**config.mk**
```make
export PLATFORM = ihp-sg13g2
export DESIGN_NAME = uart_rx_deserializer
export DESIGN_NICKNAME = d
export VERILOG_FILES = /design/src/rtl/uart_rx_deserializer.sv
export SDC_FILE = /design/constraint.sdc
export NUM_CORES = 1
export LEC_CHECK = 0
export BUFFER_PORTS_ARGS = -buffer_cell sg13g2_buf_2
export CAP_MARGIN = 20
export CORE_MARGIN = 20
export CORE_UTILIZATION = 25
export DETAILED_ROUTE_END_ITERATION = 7
export GPL_ROUTABILITY_DRIVEN = 0
export PLACE_DENSITY = 0.46
export SLEW_MARGIN = 5
export SYNTH_ARGS = -nofsm -noshare
export SYNTH_HDL_FRONTEND = slang
export SYNTH_SLANG_ARGS = --single-unit
```
**constraint.sdc**
```tcl
create_clock -name clk -period 1.7 [get_ports clk]
set_input_delay 0 -clock clk [delete_from_list [all_inputs] [get_ports clk]]
set_output_delay 0 -clock clk [all_outputs]
set_load 0.05 [all_outputs]
```
**src/rtl/uart_rx_deserializer.sv**
```systemverilog
// 8N1-style UART receiver: oversampled start detect, mid-bit sampling, LSB-first shift,
// one-clock rx_valid / framing_error strobes, and break hold-off until the line idles.
//   state    | meaning
//   ST_IDLE  | line idle, waiting for a low sample
//   ST_START | counting to mid start bit to confirm it
//   ST_DATA  | sampling data bits every OVERSAMPLE ticks
//   ST_STOP  | sampling the stop bit
//   ST_BREAK | stop bit was low; wait for the line to return high
module uart_rx_deserializer #(
  parameter int OVERSAMPLE = 16,
  parameter int DATA_BITS  = 8
) (
  input  logic                 clk,
  input  logic                 reset,
  input  logic                 sample_enable,
  input  logic                 rx_serial,
  output logic [DATA_BITS-1:0] rx_data,
  output logic                 rx_valid,
  output logic                 framing_error,
  output logic                 rx_busy
);

  localparam int TW = $clog2(OVERSAMPLE);
  localparam int BW = $clog2(DATA_BITS) + 1;
  localparam logic [TW-1:0] TICK_MID  = TW'(OVERSAMPLE / 2 - 1);
  localparam logic [TW-1:0] TICK_LAST = TW'(OVERSAMPLE - 1);
  localparam logic [BW-1:0] BIT_LAST  = BW'(DATA_BITS - 1);

  typedef enum logic [2:0] {ST_IDLE, ST_START, ST_DATA, ST_STOP, ST_BREAK} state_t;

  state_t               state, state_nxt;
  logic [TW-1:0]        tick_cnt, tick_nxt;
  logic [BW-1:0]        bit_cnt, bit_nxt;
  logic [DATA_BITS-1:0] shift, shift_nxt;
  logic [DATA_BITS-1:0] data_nxt;
  logic                 valid_nxt, ferr_nxt;
  logic                 rx_meta, rx_s;

  // Two-flop synchronizer; resets to idle-high so reset never looks like a start bit.
  always_ff @(posedge clk) begin
    if (reset) begin
      rx_meta <= 1'b1;
      rx_s    <= 1'b1;
    end else begin
      rx_meta <= rx_serial;
      rx_s    <= rx_meta;
    end
  end

  always_ff @(posedge clk) begin
    if (reset) begin
      state         <= ST_IDLE;
      tick_cnt      <= '0;
      bit_cnt       <= '0;
      shift         <= '0;
      rx_data       <= '0;
      rx_valid      <= 1'b0;
      framing_error <= 1'b0;
    end else begin
      state         <= state_nxt;
      tick_cnt      <= tick_nxt;
      bit_cnt       <= bit_nxt;
      shift         <= shift_nxt;
      rx_data       <= data_nxt;
      rx_valid      <= valid_nxt;
      framing_error <= ferr_nxt;
    end
  end

  always_comb begin
    state_nxt = state;
    tick_nxt  = tick_cnt;
    bit_nxt   = bit_cnt;
    shift_nxt = shift;
    data_nxt  = rx_data;
    valid_nxt = 1'b0;
    ferr_nxt  = 1'b0;
    if (sample_enable) begin
      case (state)
        ST_IDLE: begin
          if (!rx_s) begin
            state_nxt = ST_START;
            tick_nxt  = '0;
          end
        end
        ST_START: begin
          if (tick_cnt == TICK_MID) begin
            if (!rx_s) begin
              state_nxt = ST_DATA;
              tick_nxt  = '0;
              bit_nxt   = '0;
            end else begin
              state_nxt = ST_IDLE;
            end
          end else begin
            tick_nxt = tick_cnt + 1'b1;
          end
        end
        ST_DATA: begin
          if (tick_cnt == TICK_LAST) begin
            shift_nxt = {rx_s, shift[DATA_BITS-1:1]};
            tick_nxt  = '0;
            if (bit_cnt == BIT_LAST) state_nxt = ST_STOP;
            else                     bit_nxt   = bit_cnt + 1'b1;
          end else begin
            tick_nxt = tick_cnt + 1'b1;
          end
        end
        ST_STOP: begin
          if (tick_cnt == TICK_LAST) begin
            tick_nxt = '0;
            if (rx_s) begin
              data_nxt  = shift;
              valid_nxt = 1'b1;
              state_nxt = ST_IDLE;
            end else begin
              ferr_nxt  = 1'b1;
              state_nxt = ST_BREAK;
            end
          end else begin
            tick_nxt = tick_cnt + 1'b1;
          end
        end
        ST_BREAK: begin
          if (rx_s) state_nxt = ST_IDLE;
        end
        default: state_nxt = ST_IDLE;
      endcase
    end
  end

  assign rx_busy = (state != ST_IDLE);

endmodule

```
# Yosys cells after proc, flatten, opt, wreduce, memory -nomap -nowiden
# Index checks and enable logic that the tools add are counted.
# totals
latchBits	0
mem_count	0
ram_bits	0
elab_cells	60
output_inout_bits	11
rom_bits	0
regBits	31
inputBits	4
# op_classes
mux	20
addsub	2
shifts	0
order_cmp	0
multipliers	0
div_mod_pow	0
n_reduce_logical	11
n_bitwise	3
eq_ne	15
# op_table
cell	count
4-bit two-way mux	7
3-bit two-way mux	7
2-bit != test, second input constant	8
3-bit case mux with 5 select lines	1
4-bit case mux with 3 select lines	1
4-bit by 1-bit adder with 4-bit output, second input constant	2
4-bit by 3-bit == test with 1-bit output, second input constant	2
4-bit case mux with 2 select lines	1
7-bit AND reduction	1
3-bit by 2-bit == test with 1-bit output, second input constant	2
6-bit AND reduction	1
3-bit nonzero test	2
4-bit == test, second input constant	1
4-bit AND reduction	1
4-bit OR reduction	1
3-bit by 1-bit == test with 1-bit output, second input constant	1
3-bit == test, second input constant	1
3-bit logical NOT	1
1-bit inverter	3
3-bit AND reduction	1
1-bit two-way mux	2
2-bit two-way mux	1
2-bit AND reduction	1
2-bit nonzero test	1
2-bit OR reduction	1

# Longest topological paths before layout
# Gate-level depths: netlist of run 1.
# depth
ltp_word	4
depth_mapped	7
mapped_depth_nobuf	6

# Worst setup path before layout of run 1
# Ideal clock, no wire load.
# synth_timing
path_kind	register -> register
start	register state[0]
end	register tick_cnt[3]
arrival_ps	944
path_slack_ps	617
setup_time_ps	138
n_path_buf	1
synth_period_minus_slack_ps	1083
stages_incl_launch_ff	8
cell_sequence	dfrbpq_1 buf_8 or2_1 nor2_1 inv_1 nand2b_1 o21ai_1 a221oi_1
# synth_via
elab_chain_cells	4
elab_cells_between_ends	8
# synth_rtl
element	line	rtl
from (decl)	31	state_t state, state_nxt;
from (signal assigned)	60	state <= state_nxt;
3-bit by 2-bit == test with 1-bit output	79	case (state)
2-bit OR reduction (no source line)	-	
3-bit nonzero test (no source line)	-	
2-bit AND reduction (no source line)	-	
to (signal assigned)	61	tick_cnt <= tick_nxt;
to (decl)	32	logic [TW-1:0] tick_cnt, tick_nxt;
# Parallel ways exist; a longest one is shown, timed or not.
# A chain may end at the register's enable or synchronous reset.

# Worst setup path after layout of run 1
# layout_timing
start	register tick_cnt[0]
end	register rx_data[2]
# layout_via
elab_chain_cells	2
# layout_rtl
element	line	rtl
4-bit == test	110	if (tick_cnt == TICK_LAST) begin
4-bit AND reduction (no source line)	-	
to (signal assigned)	64	rx_data <= data_nxt;
to (decl)	17	output logic [DATA_BITS-1:0] rx_data,
# Every way passes these cells.

==> results of run 1 <==
## what timing repair did
action,4_1_cts,5_1_grt
hold buffers,3,0
resized for setup,0,0
setup endpoints to repair,0,0
hold endpoints to repair,4,0
## power by group
| part | internal (W) | total (W) | switching (W) |
|---|---|---|---|
| combinational | 0.0000142 | 0.0000450 | 0.0000308 |
| clock | 0.000195 | 0.000374 | 0.000179 |
| sequential | 0.000985 | 0.000987 | 0.00000209 |
## worst max-delay path, delay by kind of cell (launching register included)
kind	cells	cell delay, ns
AND/OR/NAND/NOR	4	0.90
AO/OA/AOI/OAI	1	0.06
flip-flops	1	0.26
## flip-flops by register name, summed over array words and instances, names as in the netlist
| signal | cells |
|---|---|
| rx_meta | 1 |
| state | 3 |
| framing_error | 1 |
| bit_cnt | 4 |
| shift | 8 |
| rx_data | 8 |
| rx_valid | 1 |
| rx_s | 1 |
| tick_cnt | 4 |
## layout make-up
| class | instances | share of cell area (%) |
|---|---|---|
| clock buffers | 9 | 3.76 |
| flip-flops and latches | 31 | 43.7 |
| clock inverters | 1 | 0.157 |
| multi-input cells | 136 | 37.9 |
| tie cells | 31 | 6.48 |
| repair buffers | 25 | 6.74 |
| inverters | 8 | 1.25 |
## worst max-delay path by stage
stage                     start          end  cells past startpoint  slack [ns]
detailed placement  tick_cnt[0]   rx_data[7]                      5        0.38
floorplan              state[0]  tick_cnt[3]                      7        0.62
finish              tick_cnt[0]   rx_data[2]                      5        0.35
CTS                 tick_cnt[0]   rx_data[7]                      5        0.35
global placement    tick_cnt[0]   rx_data[7]                      5        0.42
global route        tick_cnt[0]   rx_data[3]                      5        0.22
## metrics by stage
stage / setup WS (ns) / total power [W] / cell area, um^2 / hold WS, ns / std cells
6_report: 0.349 / 0.00141 / 3470 / 0.277 / 241
3_5_place_dp: 0.381 / 0.00104 / 3290 / 0.167 / 228
3_3_place_gp: 0.418 / 0.00104 / 3290 / 0.168 / 228
4_1_cts: 0.353 / 0.00142 / 3470 / 0.282 / 241
5_1_grt: 0.217 / 0.00147 / 3470 / 0.292 / 241
2_1_floorplan: 0.617 / 0.00103 / 3210 / 0.0856 / 215
## routing by layer
| metal | wire length [um] | vias up | GRT usage [%] |
|---|---|---|---|
| Metal5 | 0 | - | 0 |
| Metal4 | 34 | 0 | 0 |
| Metal1 | - | 743 | - |
| Metal2 | 2650 | 592 | 8.26 |
| Metal3 | 2400 | 8 | 5.80 |
## cells in the final DEF, fill, tap and decap left out, drive strengths merged, types with 4 or more instances in the layout
cell     n
inv      9
nand3    5
nand3b   5
nand2b   6
nor2    11
a21oi   27
dfrbpq  31
or2      4
o21ai   15
nand2   36
tiehi   31
buf     31
nor3     4
and2     5
## cells by family (layout without fill, tap and decap cells)
group,Yosys count,in the layout,synth area share (%)
AND/OR/NAND/NOR,87,87,26.7
AO/OA/AOI/OAI,48,48,16.8
flip-flops,31,31,50.8
buffers and inverters,17,43,4.92
other,1,31,0.243
XOR/XNOR,1,1,0.486
==> qor.yml, run 1 <==
run_status:
  status: "finished, final reports clean"
die:
  die_height_um: 149
  io_pins: 15
  rows: 28
  start_util_pct: 25.9
  core-area_um2: 11500
  die_w_um: 149
  dieArea_um2: 22300
  n_tap_cell: 0
setup_path:
  cp.required_ns: 1.80
  r2r_slack_ns: 0.35
  worst-path-max-fanout: 8
  r2r-start: "tick_cnt[0]"
  startpoint_type: "flop"
  crit_type: "reg2reg"
  r2r_end: "rx_data[2]"
  critPathCaptureType: "flop"
  slowest_stage: "and4_1"
  cp_slowest_stage_delay_ns: 0.39
  cp_cell_sequence: "nand3_1, nor3_2, and4_1, nand2_2, a21oi_2"
  cp.arrival_ns: 1.45
  reg2reg_depth: 5
hold_path:
  hold_path_class: "reg2reg"
  hold_depth: 2
  min_from: "bit_cnt[3]"
  min_to: "bit_cnt[3]"
global_route:
  grt_pass1_wl_um: 8370
  grt_overflow: 0
  grt_pass1_vias: 1482
  grt_max_degree: 9
  grt_usage_pct: 3.44
  antenna_found_initial: 0
routing:
  vias_per_cell: 5.57
  drtIter0Drc: 69
  drc: 0
  dr_total_vias: 1343
  ant_nets: 0
  routedWlPerCell_um: 21.1
  wirelength_um: 5090
  dr.pass1.iters: 4
synth:
  syn_avg_cell_area_um2: 16.2
  ys_ff_latch: 31
  yosysSeqAreaShare_pct: 50.8
  synthFlopType: "dfrbpq_1"
  syn_area_um2: 2990
  synth_area_leader_cell: "dfrbpq_1"
  synth.most_common_cell: "dfrbpq_1"
  yosysWarnings: 1
  synth_top_area_share_pct: 50.8
  synth_area_leaders: "dfrbpq_1, nand2_1, a21oi_1"
  synth.distinct_cells: 28
  synth_cells: 185
  synth_common_cells: "dfrbpq_1, nand2_1, a21oi_1, o21ai_1, nor2_1"
sta:
  worst_pin_slew_ns: 0.333
  maxSlewViolCount: 0
  period_share_pct: 79.4
  rsz0062_at_grt: "false"
  clock_skew_ns: 0.00846
  slew_headroom_pct: 86.7
  setup_tns_ns: 0
  fmax_mhz: 740
  setup_viol: 0
  min_period_ns: 1.35
  drv_fanout: 0
  hold_viol: 0
clocking:
  clkSinkCount: 31
  cts_tree: "done"
  cts_made_buffers: 9
  cts-root-buf: "buf_4"
  post-cts-setup-buffer-count: 0
  cts.htree.levels: 3
  path_clk_slew_ns: 0.04
  clk_latency_ns: 0.23
  clock_path_buffers: 2
power:
  peakVddDrop_mv: 4.30
  p_leak_nw: 508
  power.density_nw_per_um2: 405
flow_run:
  drv_cap: 0
layout:
  nNetsFinal: 246
  diodes: 0
  final_util_pct: 30.1
  multi_input_area_um2: 1320
  num-fill-cells: 799
  register_area_um2: 1520
  layout-drive-gt1-share_pct: 17.0
  syn_to_final_growth_pct: 16.2
place:
  io_buffer_count: 14
  place_hpwl_um: 3770
Power figures use the tool's default switching activity.
==> inputs of run 2 (changes only) <==
Clock period 1.7 ns to 1.3 ns, I/O delays scaled along.
==> qor.yml, run 2 (synthesis results as in run 1) <==
sta:
  fmax_mhz: 847
  worst_pin_slew_ns: 0.293
  maxSlewViolCount: 0
  drv_fanout: 0
  hold_viol: 0
  min_period_ns: 1.18
  rsz0062_at_grt: "false"
  slew_headroom_pct: 88.3
  setup_viol: 0
  period_share_pct: 90.8
  setup_tns_ns: 0
  clock_skew_ns: 0.00726
setup_path:
  cp.required_ns: 1.40
  startpoint_type: "flop"
  worst-path-max-fanout: 8
  crit_type: "reg2reg"
  critPathCaptureType: "flop"
  cp.arrival_ns: 1.28
clocking:
  cts_made_buffers: 9
  clkSinkCount: 31
  clk_latency_ns: 0.23
  cts.htree.levels: 3
  path_clk_slew_ns: 0.04
  post-cts-setup-buffer-count: 0
  cts_tree: "done"
  cts-root-buf: "buf_4"
  clock_path_buffers: 2
die:
  n_tap_cell: 0
  die_w_um: 149
  die_height_um: 149
  dieArea_um2: 22300
  io_pins: 15
  start_util_pct: 25.9
  core-area_um2: 11500
  rows: 28
place:
  place_hpwl_um: 3740
  dp_cells: 235
  io_buffer_count: 14
run_status:
  status: "finished, final reports clean"
hold_path:
  hold_path_class: "in2reg"
layout:
  reg_top3: "rx_data (8), shift (8)"
  syn_to_final_growth_pct: 17.1
  nNetsFinal: 251
  num-fill-cells: 782
  multi_input_area_um2: 1320
  diodes: 0
  final_cell_mix: "dfrbpq_1, tiehi, nand2_1, a21oi_1, o21ai_1"
  register_area_um2: 1520
  layout-drive-gt1-share_pct: 17.5
  stdcell_count: 246
routing:
  routedWlPerCell_um: 20.1
  drtIter0Drc: 49
  wl_metal4_um: 59
  wl_metal2_um: 2490
  ant_nets: 0
  wirelength_um: 4960
  vias_per_cell: 5.51
  dr.pass1.iters: 4
  drc: 0
  metal3_length_um: 2400
  dr_total_vias: 1356
global_route:
  grt_pass1_wl_um: 8070
  grt_max_degree: 9
  grt_usage_pct: 3.33
  antenna_found_initial: 0
  grt_pass1_vias: 1434
  grt_overflow: 0
power:
  p_leak_nw: 511
  power.density_nw_per_um2: 524
  peakVddDrop_mv: 3.28
flow_run:
  drv_cap: 0
-- run 2: cell count changes in the layout (fill, tap and decap cells not counted) --
cell / change
and4_2: +1
buf_1: +6
buf_4: +1
and4_1: -1
dlygate4sd3_1: -2
-- run 2: layout make-up --
type,count,area share (%)
Sequential cell,31,43.4
Multi-Input combinational cell,136,37.6
Timing Repair Buffer,30,7.41
Tie cell,31,6.43
Clock buffer,9,3.73
Inverter,8,1.24
Clock inverter,1,0.156
-- run 2: what timing repair did --
item / CTS / global route
endpoints found under the setup margin: 0 / 3
gates resized for setup: 0 / 1
hold buffers: 1 / 0
endpoints found under the hold margin: 1 / 0
-- run 2: report_power, final --
part           switching (W)  total (W)  internal, W
Sequential        0.00000363    0.00129      0.00129
Clock               0.000232   0.000487     0.000255
Combinational      0.0000385  0.0000539    0.0000153
-- run 2: through the flow --
stage,power [W],area [um^2],util [%],hold slack (ns),setup WS (ns)
after floorplan,0.00134,3210,-,0.0856,0.217
after global routing,0.00190,3500,30.3,0.0129,0.00161
after global placement,0.00136,3350,29.0,0.169,0.115
after CTS,0.00185,3500,30.3,0.0174,0.0665
after detailed placement,0.00136,3350,29.0,0.168,0.0824
final,0.00183,3500,30.3,0.0204,0.119
-- run 2: path summary, 6_finish.rpt --
kind | from | slack (ns) | cells after the start | end
setup reg to reg | tick_cnt[0] | 0.12 | 6 | rx_data[7]
hold reg to reg | bit_cnt[3] | 0.28 | 2 | bit_cnt[3]
hold / removal | sample_enable | 0.02 | 3 | rx_valid
setup / recovery | tick_cnt[0] | 0.12 | 6 | rx_data[7]
-- run 2: worst max-delay path: stages (launching register included) --
cell      delay (ns)
dfrbpq_1        0.25
nand3_1         0.13
nor3_2          0.16
nand4_1         0.18
buf_1           0.18
nand2_1         0.08
a21oi_2         0.06
-- run 2: layer usage --
metal / share of wire (%) / track usage, % / vias to the layer above
Metal4: 1.2 / 0 / 0
Metal5: 0 / 0 / -
Metal3: 49 / 5.64 / 19
Metal2: 50 / 7.92 / 588
Metal1: - / - / 749
==> inputs of run 3 (changes only) <==
Settings changed: SETUP_SLACK_MARGIN set to 0.3.
==> qor.yml, run 3 (synthesis results as in run 1) <==
clocking:
  cts.htree.levels: 3
  cts_made_buffers: 9
  clkSinkCount: 31
  path_clk_slew_ns: 0.04
  clock_path_buffers: 2
  clk_latency_ns: 0.23
  cts-root-buf: "buf_4"
  cts_tree: "done"
layout:
  multi_input_area_um2: 1450
  final_util_pct: 34.0
  register_area_um2: 1530
  nNetsFinal: 271
  stdcell_count: 272
  final_cell_mix: "tiehi, buf_1, dfrbpq_1, nand2_2, buf_2"
  num-fill-cells: 784
  layout-drive-gt1-share_pct: 33.1
  diodes: 0
  reg_top3: "rx_data (8), shift (8)"
  layout_commonest_cell: "tiehi"
  syn_to_final_growth_pct: 31.1
setup_path:
  startpoint_type: "flop"
  r2r_slack_ns: 0.18
  r2r-start: "tick_cnt[0]"
  reg2reg_depth: 7
  critPathCaptureType: "flop"
  worst-path-max-fanout: 5
  cp.arrival_ns: 1.22
  cp-startpoint: "tick_cnt[0]"
  cp.required_ns: 1.40
  r2r_end: "rx_valid"
  critPathCapture: "rx_valid"
  crit_type: "reg2reg"
power:
  p_switching_w: 0.000298
  combPwrFrac_pct: 3.4
  seq_power_share_pct: 67.4
  intPower_w: 0.00162
  clkPwrFrac_pct: 29.2
  peakVddDrop_mv: 5.15
  power.density_nw_per_um2: 489
  p_leak_nw: 488
  swShare_pct: 15.6
die:
  rows: 28
  n_tap_cell: 0
  dieArea_um2: 22300
  start_util_pct: 25.9
  die_height_um: 149
  die_w_um: 149
  io_pins: 15
  core-area_um2: 11500
global_route:
  grt_pass1_vias: 1545
  grt_pass1_wl_um: 8880
  grt_overflow: 0
  grt_max_degree: 9
  grt_usage_pct: 3.65
  antenna_found_initial: 0
sta:
  fmax_mhz: 897
  clock_skew_ns: 0.00850
  setup_ws_ns: 0.185
  hold_viol: 0
  slew_headroom_pct: 88.1
  period_share_pct: 85.8
  setup_tns_ns: 0
  hold_ws_ns: 0.0682
  rsz0062_at_grt: "true"
  worst_pin_slew_ns: 0.300
  maxSlewViolCount: 0
  setup_viol: 0
  drv_fanout: 0
  min_period_ns: 1.12
place:
  io_buffer_count: 14
  post-place-ws_ns: 0.102
  dp_cells: 232
  place_hpwl_um: 3800
run_status:
  status: "finished, final reports clean"
routing:
  drtIter0Drc: 64
  wirelength_um: 5570
  drc: 0
  ant_nets: 0
  routedWlPerCell_um: 20.5
  wl_metal2_um: 2950
  wl_metal4_um: 39
  dr_total_vias: 1455
  vias_per_cell: 5.35
  dr.pass1.iters: 4
  metal3_length_um: 2580
hold_path:
  hold_path_class: "in2reg"
  hold_depth: 4
flow_run:
  drv_cap: 0
-- run 3: repair_timing --
item,4_1_cts,5_1_grt
endpoints found under the setup margin,25,28
setup buffers,13,8
resized for setup,21,28
hold buffers,2,1
hold endpoints to repair,4,1
cloned,0,0
pin swaps,14,35
-- run 3: metal layers --
layer | part of all wire, % | track usage (%) | vias up
Metal1 | - | - | 798
Metal2 | 53 | 8.45 | 651
Metal3 | 46 | 6.38 | 6
Metal4 | 0.70 | 0 | 0
Metal5 | 0 | 0 | -
-- run 3: cell type report --
cell class,instances,area share [%]
flip-flops and latches,31,39.0
multi-input cells,136,37.1
repair buffers,50,12.4
tie cells,31,5.74
clock buffers,15,4.45
inverters,8,1.16
clock inverters,1,0.139
-- run 3: critical path, cell delays in order, from the launching register on --
cell and delay (ns):
dfrbpq_2 0.21, nand3_1 0.13, nor3_2 0.18, nand4_1 0.19, buf_1 0.10, buf_1 0.06, buf_1 0.07, nor2_1 0.05
-- run 3: worst min path at each step --
stage                  startpoint        to  slack (ns)
floorplan           sample_enable  state[1]        0.09
global placement        rx_serial   rx_meta        0.17
detailed placement      rx_serial   rx_meta        0.17
CTS                 sample_enable  state[1]       0.001
global route        sample_enable  state[2]        0.07
finish              sample_enable  state[2]        0.07
-- run 3: through the flow --
stage	power, W	area (um^2)
after floorplan	0.00134	3210
after global placement	0.00136	3320
after detailed placement	0.00136	3320
after CTS	0.00194	3730
after global routing	0.00199	3920
final	0.00192	3920
-- run 3: power groups by stage --
stage                logic, W  registers [W]  clock network [W]
global route        0.0000731        0.00129           0.000633
CTS                 0.0000585        0.00129           0.000590
global placement    0.0000532        0.00131                  0
floorplan           0.0000395        0.00130                  0
finish              0.0000655        0.00129           0.000559
detailed placement  0.0000523        0.00131                  0
